==> config.mk <==
export PLATFORM = asap7
export DESIGN_NAME = mult_sequencer_flat
export DESIGN_NICKNAME = d
export VERILOG_FILES = /design/src/rtl/mult_sequencer_if.sv /design/src/rtl/mult_sequencer.sv /design/src/flat_wrapper.sv
export SDC_FILE = /design/constraint.sdc
export NUM_CORES = 1
export LEC_CHECK = 0
export BUFFER_PORTS_ARGS = -buffer_cell BUFx2_ASAP7_75t_R
export CAP_MARGIN = 20
export CORE_MARGIN = 1.2
export CORE_UTILIZATION = 51
export CORNER = TC
export CTS_CLUSTER_DIAMETER = 25
export DETAILED_ROUTE_END_ITERATION = 10
export PLACE_DENSITY = 0.78
export SLEW_MARGIN = 10
export SYNTH_ARGS = -nofsm -noshare
export SYNTH_HDL_FRONTEND = slang
export SYNTH_SLANG_ARGS = --single-unit
==> constraint.sdc <==
# times in ps, capacitances in fF
create_clock -name CLK -period 340 [get_ports CLK]
set_input_delay 51 -clock CLK [delete_from_list [all_inputs] [get_ports CLK]]
set_output_delay 51 -clock CLK [all_outputs]
set_load 1 [all_outputs]
==> src/rtl/mult_sequencer_if.sv <==
// Pipeline <-> multiply sequencer bundle: operand capture, shared-ALU request/grant, HI/LO results.
// master = pipeline/ALU side, slave = sequencer side.
interface mult_sequencer_if;
    logic        start;
    logic        is_signed;
    logic [31:0] op_a;
    logic [31:0] op_b;
    logic        alu_req;
    logic        alu_gnt;
    logic [31:0] alu_a;
    logic [31:0] alu_b;
    logic [3:0]  aluop;
    logic [31:0] alu_out;
    logic        busy;
    logic        done;
    logic [31:0] hi;
    logic [31:0] lo;

    modport master (
        output start, is_signed, op_a, op_b, alu_gnt, alu_out,
        input  alu_req, alu_a, alu_b, aluop, busy, done, hi, lo
    );

    modport slave (
        input  start, is_signed, op_a, op_b, alu_gnt, alu_out,
        output alu_req, alu_a, alu_b, aluop, busy, done, hi, lo
    );
endinterface

==> src/rtl/mult_sequencer.sv <==
// 32x32->64 MULT/MULTU shift-and-add sequencer on the borrowed ALU; done 2 cycles after the 32nd grant (34 cycles unstalled).
// Withheld alu_gnt freezes every register for as long as it lasts; start is only accepted in IDLE.
module mult_sequencer (
    input  logic          CLK,
    input  logic          RST,
    mult_sequencer_if.slave bus
);
    localparam logic [3:0] ALU_ADD = 4'h0;

    typedef enum logic [1:0] {
        IDLE = 2'd0,
        ITER = 2'd1,
        FIX  = 2'd2,
        DONE = 2'd3
    } state_t;

    state_t      r_state;
    state_t      w_next;
    logic [31:0] r_mcand;
    logic [31:0] r_hi;
    logic [31:0] r_lo;
    logic [4:0]  r_cnt;
    logic        r_neg;

    logic [31:0] w_abs_a;
    logic [31:0] w_abs_b;
    logic [31:0] w_alu_b;
    logic        w_carry;
    logic [63:0] w_neg_prod;
    logic        w_alu_req;
    logic        w_busy;
    logic        w_done;

    // 0x80000000 negates to itself, which is the correct unsigned magnitude.
    assign w_abs_a = (bus.is_signed && bus.op_a[31]) ? (~bus.op_a + 32'd1) : bus.op_a;
    assign w_abs_b = (bus.is_signed && bus.op_b[31]) ? (~bus.op_b + 32'd1) : bus.op_b;

    assign w_alu_b    = r_lo[0] ? r_mcand : 32'd0;
    assign w_carry    = (r_hi[31] & w_alu_b[31]) | ((r_hi[31] | w_alu_b[31]) & ~bus.alu_out[31]);
    assign w_neg_prod = ~{r_hi, r_lo} + 64'd1;

    always_ff @(posedge CLK or posedge RST) begin
        if (RST) begin
            r_state <= IDLE;
        end else begin
            r_state <= w_next;
        end
    end

    always_comb begin
        w_next    = r_state;
        w_alu_req = 1'b0;
        w_busy    = 1'b0;
        w_done    = 1'b0;
        case (r_state)
            IDLE: begin
                if (bus.start) begin
                    w_next = ITER;
                end
            end
            ITER: begin
                w_alu_req = 1'b1;
                w_busy    = 1'b1;
                if (bus.alu_gnt && (r_cnt == 5'd31)) begin
                    w_next = FIX;
                end
            end
            FIX: begin
                w_busy = 1'b1;
                w_next = DONE;
            end
            DONE: begin
                w_done = 1'b1;
                w_next = IDLE;
            end
            default: begin
                w_next = IDLE;
            end
        endcase
    end

    always_ff @(posedge CLK or posedge RST) begin
        if (RST) begin
            r_mcand <= 32'd0;
            r_hi    <= 32'd0;
            r_lo    <= 32'd0;
            r_cnt   <= 5'd0;
            r_neg   <= 1'b0;
        end else begin
            case (r_state)
                IDLE: begin
                    if (bus.start) begin
                        r_mcand <= w_abs_a;
                        r_lo    <= w_abs_b;
                        r_hi    <= 32'd0;
                        r_cnt   <= 5'd0;
                        r_neg   <= bus.is_signed & (bus.op_a[31] ^ bus.op_b[31]);
                    end
                end
                ITER: begin
                    // Shift the 33-bit sum right into HI and the consumed multiplier bit out of LO.
                    if (bus.alu_gnt) begin
                        {r_hi, r_lo} <= {w_carry, bus.alu_out, r_lo[31:1]};
                        r_cnt        <= r_cnt + 5'd1;
                    end
                end
                FIX: begin
                    if (r_neg) begin
                        {r_hi, r_lo} <= w_neg_prod;
                    end
                end
                default: begin
                end
            endcase
        end
    end

    assign bus.alu_req = w_alu_req;
    assign bus.busy    = w_busy;
    assign bus.done    = w_done;
    assign bus.alu_a   = r_hi;
    assign bus.alu_b   = w_alu_b;
    assign bus.aluop   = ALU_ADD;
    assign bus.hi      = r_hi;
    assign bus.lo      = r_lo;
endmodule
==> src/flat_wrapper.sv <==
// flat-port wrapper written by rule: the top's interface ports become plain ports
module mult_sequencer_flat 
  (CLK, RST, bus_start, bus_is_signed, bus_op_a, bus_op_b, bus_alu_gnt, bus_alu_out, bus_alu_req, bus_alu_a, bus_alu_b, bus_aluop, bus_busy, bus_done, bus_hi, bus_lo);
  mult_sequencer_if bus_i ();
  input  logic CLK;
  input  logic RST;
  input wire logic [$bits(bus_i.start)-1:0] bus_start;
  input wire logic [$bits(bus_i.is_signed)-1:0] bus_is_signed;
  input wire logic [$bits(bus_i.op_a)-1:0] bus_op_a;
  input wire logic [$bits(bus_i.op_b)-1:0] bus_op_b;
  input wire logic [$bits(bus_i.alu_gnt)-1:0] bus_alu_gnt;
  input wire logic [$bits(bus_i.alu_out)-1:0] bus_alu_out;
  output wire logic [$bits(bus_i.alu_req)-1:0] bus_alu_req;
  output wire logic [$bits(bus_i.alu_a)-1:0] bus_alu_a;
  output wire logic [$bits(bus_i.alu_b)-1:0] bus_alu_b;
  output wire logic [$bits(bus_i.aluop)-1:0] bus_aluop;
  output wire logic [$bits(bus_i.busy)-1:0] bus_busy;
  output wire logic [$bits(bus_i.done)-1:0] bus_done;
  output wire logic [$bits(bus_i.hi)-1:0] bus_hi;
  output wire logic [$bits(bus_i.lo)-1:0] bus_lo;
  assign bus_i.start = bus_start;
  assign bus_i.is_signed = bus_is_signed;
  assign bus_i.op_a = bus_op_a;
  assign bus_i.op_b = bus_op_b;
  assign bus_i.alu_gnt = bus_alu_gnt;
  assign bus_i.alu_out = bus_alu_out;
  assign bus_alu_req = bus_i.alu_req;
  assign bus_alu_a = bus_i.alu_a;
  assign bus_alu_b = bus_i.alu_b;
  assign bus_aluop = bus_i.aluop;
  assign bus_busy = bus_i.busy;
  assign bus_done = bus_i.done;
  assign bus_hi = bus_i.hi;
  assign bus_lo = bus_i.lo;
  mult_sequencer u_core (.CLK(CLK), .RST(RST), .bus(bus_i));
endmodule
# After elaboration in Yosys (flattened, before gate mapping)

Cells that the tools add are included.

Bits of input ports: 101
Word-level logic and storage cells: 59
Flip-flop bits (word level): 104

Add/subtract/negate cells: 4
Reduce and logical (&&, ||, !) cells: 11
Mux-type cells: 20
Equality and inequality tests: 8
Bitwise operators: 10

Operators with widths:

| cell                                                   | number |
|---|---|
| 2-to-1 mux 32 bit                                      | 9 |
| one-hot mux 32 bit (3 select lines)                    | 2 |
| adder 32 x 1 -> 32 bit (second input constant)         | 2 |
| adder 64 x 1 -> 64 bit (second input constant)         | 1 |
| NOT 32 bit                                             | 2 |
| NOT 64 bit                                             | 1 |
| 2-to-1 mux 5 bit                                       | 2 |
| one-hot mux 5 bit (2 select lines)                     | 1 |
| one-hot mux 2 bit (4 select lines)                     | 1 |
| adder 5 x 1 -> 5 bit (second input constant)           | 1 |
| == test 5 bit (second input constant)                  | 1 |
| == test 2 bit (second input constant)                  | 2 |
| 2-to-1 mux 2 bit                                       | 2 |
| inequality test 2 x 1 -> 1 bit (second input constant) | 2 |
| inequality test 2 bit (second input constant)          | 2 |
| AND reduction 2 bit                                    | 2 |
| AND reduction 4 bit                                    | 1 |
| bitwise AND 1 bit                                      | 3 |
| logical AND 1 bit                                      | 3 |
| 2-to-1 mux 1 bit                                       | 3 |
| AND reduction 3 bit                                    | 1 |
| nonzero test 3 bit                                     | 1 |
| == test 2 x 1 -> 1 bit (second input constant)         | 1 |
| zero test 2 bit                                        | 1 |
| 5 further kinds                                        | 6 |

# Depth between registers and ports, before layout

Gate-level depths: netlist of the first run.

Depth after elaboration: 6
Gate-level depth with buffers: 10
Mapped depth without buffers: 7

# Worst setup path after synthesis of the first run

OpenSTA, ideal clock, no wires.

Path type: reg2reg
From: register u_core.r_lo[4], in the netlist u_core.bus.lo[4]
To: register u_core.r_lo[29], in the netlist u_core.bus.lo[29]
Arrival time: 314.9 ps
Stages on the path, launching flop included: 8
Buffers on the path: 1
Required time: 311.8 ps
Clock period less this slack: 343.1 ps
Setup time: 28.2 ps
Setup slack: -3.1 ps
Cells stage by stage: DFFASRHQNx1 -> AND5x2 -> AND5x2 -> BUFx3 -> AND3x1 -> XNOR2x2 -> OA222x2 -> AOI22x1

Longest elaborated chain between the ends: 4

Ends and longest elaborated chain:

| item                                | line                  | source |
|---|---|---|
| start, declared                     | mult_sequencer.sv:21  | `logic [31:0] r_lo;` |
| start signal, assigned              | mult_sequencer.sv:94  | `r_lo <= w_abs_b;` |
| start signal, assigned              | mult_sequencer.sv:103 | `{r_hi, r_lo} <= {w_carry, bus.alu_out, r_lo[31:1]};` |
| start signal, assigned              | mult_sequencer.sv:109 | `{r_hi, r_lo} <= w_neg_prod;` |
| NOT 64 bit                          | mult_sequencer.sv:40  | `assign w_neg_prod = ~{r_hi, r_lo} + 64'd1;` |
| adder 64 x 1 -> 64 bit              | mult_sequencer.sv:40  |  |
| 2-to-1 mux 32 bit                   | mult_sequencer.sv:108 | `if (r_neg) begin` |
| one-hot mux 32 bit (3 select lines) | mult_sequencer.sv:90  | `case (r_state)` |

Every way passes these cells. The select of a mux whose other input is x is not followed.
A chain may end at the register's enable or synchronous reset.

# Final worst setup path of the first run

From: register u_core.r_hi[5], in the netlist u_core.bus.alu_a[5]
To: register u_core.r_hi[19], in the netlist u_core.bus.alu_a[19]

Longest elaborated chain between the ends: 4

Ends and longest elaborated chain:

| item                                | line                  | source |
|---|---|---|
| start, declared                     | mult_sequencer.sv:20  | `logic [31:0] r_hi;` |
| start signal, assigned              | mult_sequencer.sv:103 |  |
| start signal, assigned              | mult_sequencer.sv:109 |  |
| NOT 64 bit                          | mult_sequencer.sv:40  |  |
| adder 64 x 1 -> 64 bit              | mult_sequencer.sv:40  |  |
| 2-to-1 mux 32 bit                   | mult_sequencer.sv:108 |  |
| one-hot mux 32 bit (3 select lines) | mult_sequencer.sv:90  |  |

Every way passes these cells. The select of a mux whose other input is x is not followed.

==> flow_summary_export.csv, run 1 <==
group,metric,value,unit
outcome,status,"finished with violations",
routing,detailroute.via_count,11980,
cells_and_area,finalInstanceArea,159.9,um2
power_and_ir_drop,worst_ir_drop_vdd,5960,uV
cells_and_area,multi_input_comb_area,80.41,um2
timing,min_period,337.2,ps
routing,drt-m2-wl,1.286,mm
run,timing.max_cap.violations,0,
cts,cts-buffers-inserted,9,
power_and_ir_drop,power_switching_share,42.56,%
critical_path,worstPathCellList,"AND4x1 > AND4x1 > AND5x1 > AND5x2 > XNOR2x1 > AO221x2",
min_path,worstHoldPathType,"input port to async pin",
global_route,vias_in_the_first_global_route,10430,
floorplanning,std_cell_rows,58,
critical_path,cp_data_required_time,394,ps
placement,detailed_place.area,156.8,um2
critical_path,crit_top_cell,"AND4x1",
cells_and_area,regArea,39.42,um2
routing,first_iter_violations,339,
cells_and_area,n_antenna_cell,0,
global_route,grt_pass1_wl,5.556,mm
floorplanning,fp.dieArea,341.4,um2
logic_synthesis,yosysWarningCount,1,
logic_synthesis,synthesis.area,131.8,um2
cts,ctsLongestPathBuffers,2,
timing,max_freq,2966,MHz
timing,clock_skew,7.005,ps
logic_synthesis,syn-mean-instance-area,0.1269,um2
power_and_ir_drop,switching_power,1048,uW
timing,tns,0,ps
critical_path,worstPathBufferInverterCount,0,
timing,timing_worst_slew_pin_value,158.2,ps
power_and_ir_drop,comb_power_share,60.7,%
timing,relSlewSlack,50.55,%
power_and_ir_drop,power_share_of_the_sequential_group,30.8,%
cts,cts_tree,"done",
global_route,grt_use_total,12.46,%
routing,remaining_drc_errors,0,
logic_synthesis,synth-seq-cells,104,
logic_synthesis,postSynth.asyncResetShare,100.0,%
logic_synthesis,yosysSeqAreaShare,29.90,%
power_and_ir_drop,total_power,2462,uW
routing,m3_wirelength,1.669,mm
critical_path,crit_family,"simple AND/OR/NAND/NOR gates",
outcome,failed_checks,"negative hold slack",
power_and_ir_drop,total_leakage_power,0.1173,uW
cts,clkTransAtPathRegs,36,ps
timing,timing.final.max_slew_violations,0,
critical_path,worstPathArrival,391,ps
floorplanning,die_y,18.48,um
floorplanning,die_width,18.48,um
cts,ctsRootBufferMaster,"BUFx4",
floorplanning,core-area,250.3,um2
routing,routedWlPerCell,2.457,um
critical_path,crit_type,"register to register",
floorplanning,num_io_pins,236,
routing,drt-total-wl,3.671,mm
logic_synthesis,dominantRegCellSynth,"DFFASRHQNx1",
cells_and_area,final_common_cell,"BUFx2",
routing,final_antenna_net_count,0,
cts,h-tree-depth,3,
timing,fin_crit_sh,99.16,%
logic_synthesis,post_synth_num_cell_types,46,
cells_and_area,post_route_cells_drive_above_1_share,42.31,%
global_route,grt_start_max_net_pins,57,
timing,holdWs,-1.151,ps
power_and_ir_drop,power.internal,1414,uW
critical_path,worst_setup_path_start_kind,"register",
critical_path,critical_path.endpoint_type,"register",
critical_path,critPathMaxStageDelay,80,ps
critical_path,crit_path_top_delay_cell,"DFFASRHQNx1",
timing,grt_setup_unrepaired,"false",
power_and_ir_drop,power.clock.fraction,8.5,%
placement,port_buffers,231,
cts,clock_sink_count,104,
placement,dp_hpwl,2.849,mm
timing,setup_viol,0,
logic_synthesis,synthesis.instances,1039,
timing,hold_violations,1,
critical_path,crit_path_max_fanout,5,
floorplanning,floorplan.initialDensity,52.67,%
routing,m4RoutedLength,572,um
cells_and_area,area_growth_syn_to_layout,21.28,%
placement,gp_routability_congestion,0.6037,
cells_and_area,layout.filler_cells,1416,
cts,worstSkewPairLatency,73,ps
routing,viasPerCell,8.018,
global_route,grt.overflow.total,0,
power_and_ir_drop,p_per_area,15400,nW/um2
routing,detail_route.first_pass.iterations,4,
cells_and_area,final_nets,1474,
cells_and_area,layout_common_cells,"BUFx2, DFFASRHQNx1, TIEHIx1, OA21x2, BUFx3",
==> logic make-up after synthesis <==
| family | share of synthesized area [%] |
|---|---|
| AOI/OAI and AO/OA | 24.63 |
| xor gates and xnor gates | 7.919 |
| adders and majority gates | 0.09954 |
| buffers and inverters | 9.091 |
| DFF | 29.90 |
| other | 0.06636 |
| and+or+nand+nor | 28.29 |
==> cell type report <==
| type | instances | area share [%] |
|---|---|---|
| Tap cell | 116 | 2.116 |
| Multi-Input combinational cell | 739 | 50.29 |
| Sequential cell | 104 | 24.66 |
| Timing Repair Buffer | 326 | 16.12 |
| Clock inverter | 7 | 0.8846 |
| Clock buffer | 9 | 0.5745 |
| Inverter | 85 | 2.398 |
| Tie cell | 108 | 2.955 |
==> cells in the mapped netlist, types with 2 or more instances <==
library cell,number,share of area [%]
AOI22x1,4,0.44
OA31x2,3,0.50
NOR2x1,40,2.7
AND2x2,32,2.1
AOI221x1,2,0.31
NOR3x1,2,0.24
NAND3x1,8,0.97
XNOR2x2,32,3.9
AO221x1,13,1.4
AO22x2,2,0.22
INVx1,85,2.8
AOI211x1,4,0.53
AND5x2,5,1.1
OAI21x1,9,0.80
AND4x1,55,4.3
BUFx6f,2,0.22
OAI22x1,4,0.44
AO222x2,5,0.66
AO21x1,66,4.4
OR2x2,9,0.60
OA211x2,12,1.1
AO32x1,35,3.1
BUFx3,9,0.60
BUFx2,97,5.4
AND3x1,64,4.2
AO22x1,11,1.1
OA21x2,91,7.0
XOR2x2,32,3.9
AND5x1,14,1.2
OR3x1,46,3.1
OR4x1,28,2.2
NAND2x1,73,4.8
OA222x2,3,0.40
AOI21x1,19,1.7
OR5x1,7,0.62
OA22x2,3,0.33
DFFASRHQNx1,104,30
==> stage by stage <==
step           instances  util, %  worst slack [ps]
2_1_floorplan       1145        -             1.860
3_3_place_gp        1472    62.66             14.11
3_5_place_dp        1472    62.66             9.850
4_1_cts             1489    63.66            -14.51
5_1_grt             1494    63.87            0.2181
6_report            1494    63.87             2.845
==> path summary, 6_finish.rpt <==
kind | start | end | slack [ps] | cells past startpoint
worst min-delay path | RST | u_core.r_mcand[27] | -1 | 2
min in group CLK | bus_op_a[23] | u_core.r_mcand[23] | 2 | 3
max in group asynchronous | RST | u_core.bus.lo[19] | 223 | 3
worst max-delay path | u_core.bus.alu_a[5] | u_core.bus.alu_a[19] | 3 | 6
worst max register to register | u_core.bus.alu_a[5] | u_core.bus.alu_a[19] | 3 | 6
worst min register to register | u_core.r_mcand[31] | u_core.r_mcand[31] | 58 | 1
==> power groups by stage <==
stage | clock network (uW) | logic (uW) | registers [uW]
2_1_floorplan | 0 | 1050 | 758
3_3_place_gp | 0 | 1470 | 763
3_5_place_dp | 0 | 1480 | 767
4_1_cts | 209 | 1480 | 755
5_1_grt | 218 | 1560 | 768
6_report | 209 | 1490 | 758
==> routing by layer <==
| metal | global-route usage (%) | part of all wire (%) |
|---|---|---|
| M7 | 0 | 0 |
| M4 | 3.843 | 16 |
| M2 | 30.33 | 35 |
| M3 | 23.83 | 45 |
| M6 | 0 | 0.082 |
| M5 | 3.163 | 3.8 |
==> sequential cells by signal, summed over array words and instances, names as in the netlist <==
signal	flops
u_core.r_cnt	5
u_core.r_state	2
u_core.r_mcand	32
u_core.r_neg	1
u_core.bus.alu_a	32
u_core.bus.lo	32
==> repair_timing <==
item	4_1_cts	5_1_grt
cloned	0	0
pin swaps	0	1
gates resized for setup	6	5
hold buffers	1	0
setup buffers	0	5
setup endpoints to repair	3	20
hold endpoints to repair	1	0
(Power assumes the default switching activity.)
==> run 2, diff against run 1 <==
==> constraint.sdc (replaced) <==
# times in ps, capacitances in fF
create_clock -name CLK -period 340 [get_ports CLK]
set_input_delay 0 -clock CLK [delete_from_list [all_inputs] [get_ports CLK]]
set_output_delay 0 -clock CLK [all_outputs]
set_load 1 [all_outputs]
==> run 2 against run 1 <==
  * The run now ends clean
  * Critical endpoint is now u_core.bus.alu_a[3]
  * Fmax is 0.95% higher
  * Sequential share of layout area is 2.1 points lower
  * Largest cell class unchanged
  * Final area is 9.3% higher
  * Core utilization is 6.0 points higher
==> flow_summary_export.csv, run 2 (synthesized netlist as in run 1, its figures left out) <==
group,metric,value,unit
critical_path,crit_path_top_delay_cell,"DFFASRHQNx1",
critical_path,r2r-end,"u_core.bus.alu_a[3]",
global_route,grt_start_max_net_pins,60,
global_route,vias_in_the_first_global_route,11890,
power_and_ir_drop,switching_power,1077,uW
cts,cts-buffers-inserted,9,
floorplanning,std_cell_rows,58,
timing,hold_violations,0,
routing,final_antenna_net_count,0,
power_and_ir_drop,power_switching_share,42.29,%
timing,setup_viol,0,
cells_and_area,layout.filler_cells,1319,
cells_and_area,post-route-util,69.84,%
power_and_ir_drop,total_leakage_power,0.1308,uW
routing,routedWlPerCell,2.317,um
cells_and_area,post_route_cells_drive_above_1_share,50.03,%
floorplanning,floorplan.initialDensity,52.67,%
placement,dp_hpwl,2.839,mm
outcome,status,"completed",
cts,ctsLongestPathBuffers,2,
floorplanning,die_y,18.48,um
cells_and_area,final_nets,1689,
routing,remaining_drc_errors,0,
critical_path,cp_data_required_time,410,ps
timing,timing_worst_slew_pin_value,204.5,ps
global_route,grt_use_total,13.62,%
routing,detail_route.first_pass.iterations,4,
power_and_ir_drop,worst_ir_drop_vdd,6411,uV
global_route,grt_pass1_wl,6.105,mm
critical_path,crit_path_max_fanout,8,
floorplanning,die_width,18.48,um
global_route,grt.overflow.total,0,
power_and_ir_drop,power.clock.fraction,8.5,%
critical_path,critical_path.endpoint_type,"register",
cts,clkTransAtPathRegs,37,ps
critical_path,worstPathArrival,404,ps
power_and_ir_drop,comb_power_share,61.7,%
floorplanning,fp.dieArea,341.4,um2
critical_path,crit_family,"simple AND/OR/NAND/NOR gates",
routing,detailroute.via_count,12920,
timing,timing.final.max_slew_violations,0,
timing,relSlewSlack,36.09,%
critical_path,crit_type,"register to register",
timing,max_freq,2994,MHz
run,timing.max_cap.violations,0,
cts,ctsRootBufferMaster,"BUFx4",
cells_and_area,multi_input_comb_area,80.38,um2
cells_and_area,area_growth_syn_to_layout,32.60,%
placement,gp_routability_congestion,0.5873,
critical_path,timing.reg2reg.worst_path_depth,8,
timing,fin_crit_sh,98.23,%
floorplanning,num_io_pins,236,
critical_path,timing.critical_path.depth,8,
critical_path,critPathMaxStageDelay,76,ps
critical_path,worstPathBufferInverterCount,2,
routing,viasPerCell,7.562,
placement,placedCellCount,1464,
timing,clock_skew,7.796,ps
critical_path,crit_path_end,"u_core.bus.alu_a[3]",
min_path,worstHoldPathType,"input port to register",
cells_and_area,n_antenna_cell,0,
power_and_ir_drop,total_power,2546,uW
critical_path,crit_top_cell,"AND5x2",
cts,clock_sink_count,104,
floorplanning,core-area,250.3,um2
critical_path,setup.worst_path.start,"u_core.bus.lo[4]",
critical_path,worstPathCellList,"AND5x2 > AND5x2 > AND4x1 > BUFx3 > NAND2x1 > AO32x1 > BUFx2 > AO22x1",
power_and_ir_drop,p_per_area,14570,nW/um2
cts,worstSkewPairLatency,73,ps
placement,port_buffers,231,
timing,min_period,334.0,ps
timing,tns,0,ps
routing,first_iter_violations,393,
critical_path,reg2reg_from,"u_core.bus.lo[4]",
routing,drt-total-wl,3.959,mm
cells_and_area,stdcell_count,1709,
cells_and_area,layout_common_cells,"BUFx2, DFFASRHQNx1, TIEHIx1, OA21x2, INVx1",
cells_and_area,regArea,39.42,um2
cts,h-tree-depth,3,
cts,cts_tree,"done",
min_path,worst_hold_path.num_cells,5,
critical_path,setup.reg_to_reg.worst_slack,6,ps
cells_and_area,final_common_cell,"BUFx2",
power_and_ir_drop,power_share_of_the_sequential_group,29.8,%
critical_path,worst_setup_path_start_kind,"register",
power_and_ir_drop,power.internal,1469,uW
[run 2: cell types whose count changed in the layout (fill, tap and decap cells not counted), sizes merged]
| cell | change |
|---|---|
| CKINVDC | -2 |
| INV | +2 |
| BUF | +215 |
[run 2: power by group through the flow]
stage / logic, uW / registers [uW] / clock network (uW)
floorplan: 1050 / 758 / 0
global placement: 1470 / 765 / 0
detailed placement: 1480 / 767 / 0
CTS: 1550 / 756 / 214
global route: 1640 / 769 / 224
finish: 1570 / 758 / 216
[run 2: routing by layer]
layer  vias to the layer above  routed length [um]  track usage (%)  share of wire [%]
M6                           0                   8                0               0.20
M7                           -                   0                0                  0
M4                         148                 600            4.093                 15
M2                        6818                1285            31.14                 32
M1                        4737                   -                -                  -
M5                           6                 139            3.139                3.5
M3                        1215                1924            28.02                 49
[run 2: worst min-delay path by stage]
stage,startpoint,end,slack [ps]
2_1_floorplan,bus_op_a[23],u_core.r_mcand[23],10
3_3_place_gp,bus_alu_out[11],u_core.bus.alu_a[10],32
5_1_grt,bus_op_b[19],u_core.bus.lo[19],0.01
4_1_cts,bus_alu_out[11],u_core.bus.alu_a[10],0.05
3_5_place_dp,bus_alu_out[11],u_core.bus.alu_a[10],32
6_report,bus_alu_out[11],u_core.bus.alu_a[10],1
[run 2: area by class of cell]
cell class,instances,area share [%]
tie,108,2.702
multi-input combinational,739,45.98
clock inverter,7,0.6255
clock buffer,9,0.5254
tap,116,1.935
timing repair buffer,541,23.52
sequential,104,22.55
inverter,85,2.160
[run 2: repair_timing]
item,in CTS,in global routing
hold buffers,226,1
endpoints found under the hold margin,139,1
endpoints found under the setup margin,0,14
setup buffers,0,2
gates resized for setup,0,4
[run 2: through the flow]
stage / area, um2 / setup slack, ps / hold slack (ps)
floorplan: 136.5 / 1.860 / 9.833
global placement: 156.0 / 12.89 / 31.88
detailed placement: 156.0 / 11.50 / 31.94
CTS: 174.5 / 3.514 / 0.04912
global route: 174.8 / -0.5186 / 0.01343
finish: 174.8 / 6.034 / 0.9639
[run 2: tightest hold or removal path, delay by kind of cell]
family | cells | cell delay (ps)
AOI/OAI and AO/OA | 1 | 25
buffers and inverters | 4 | 68
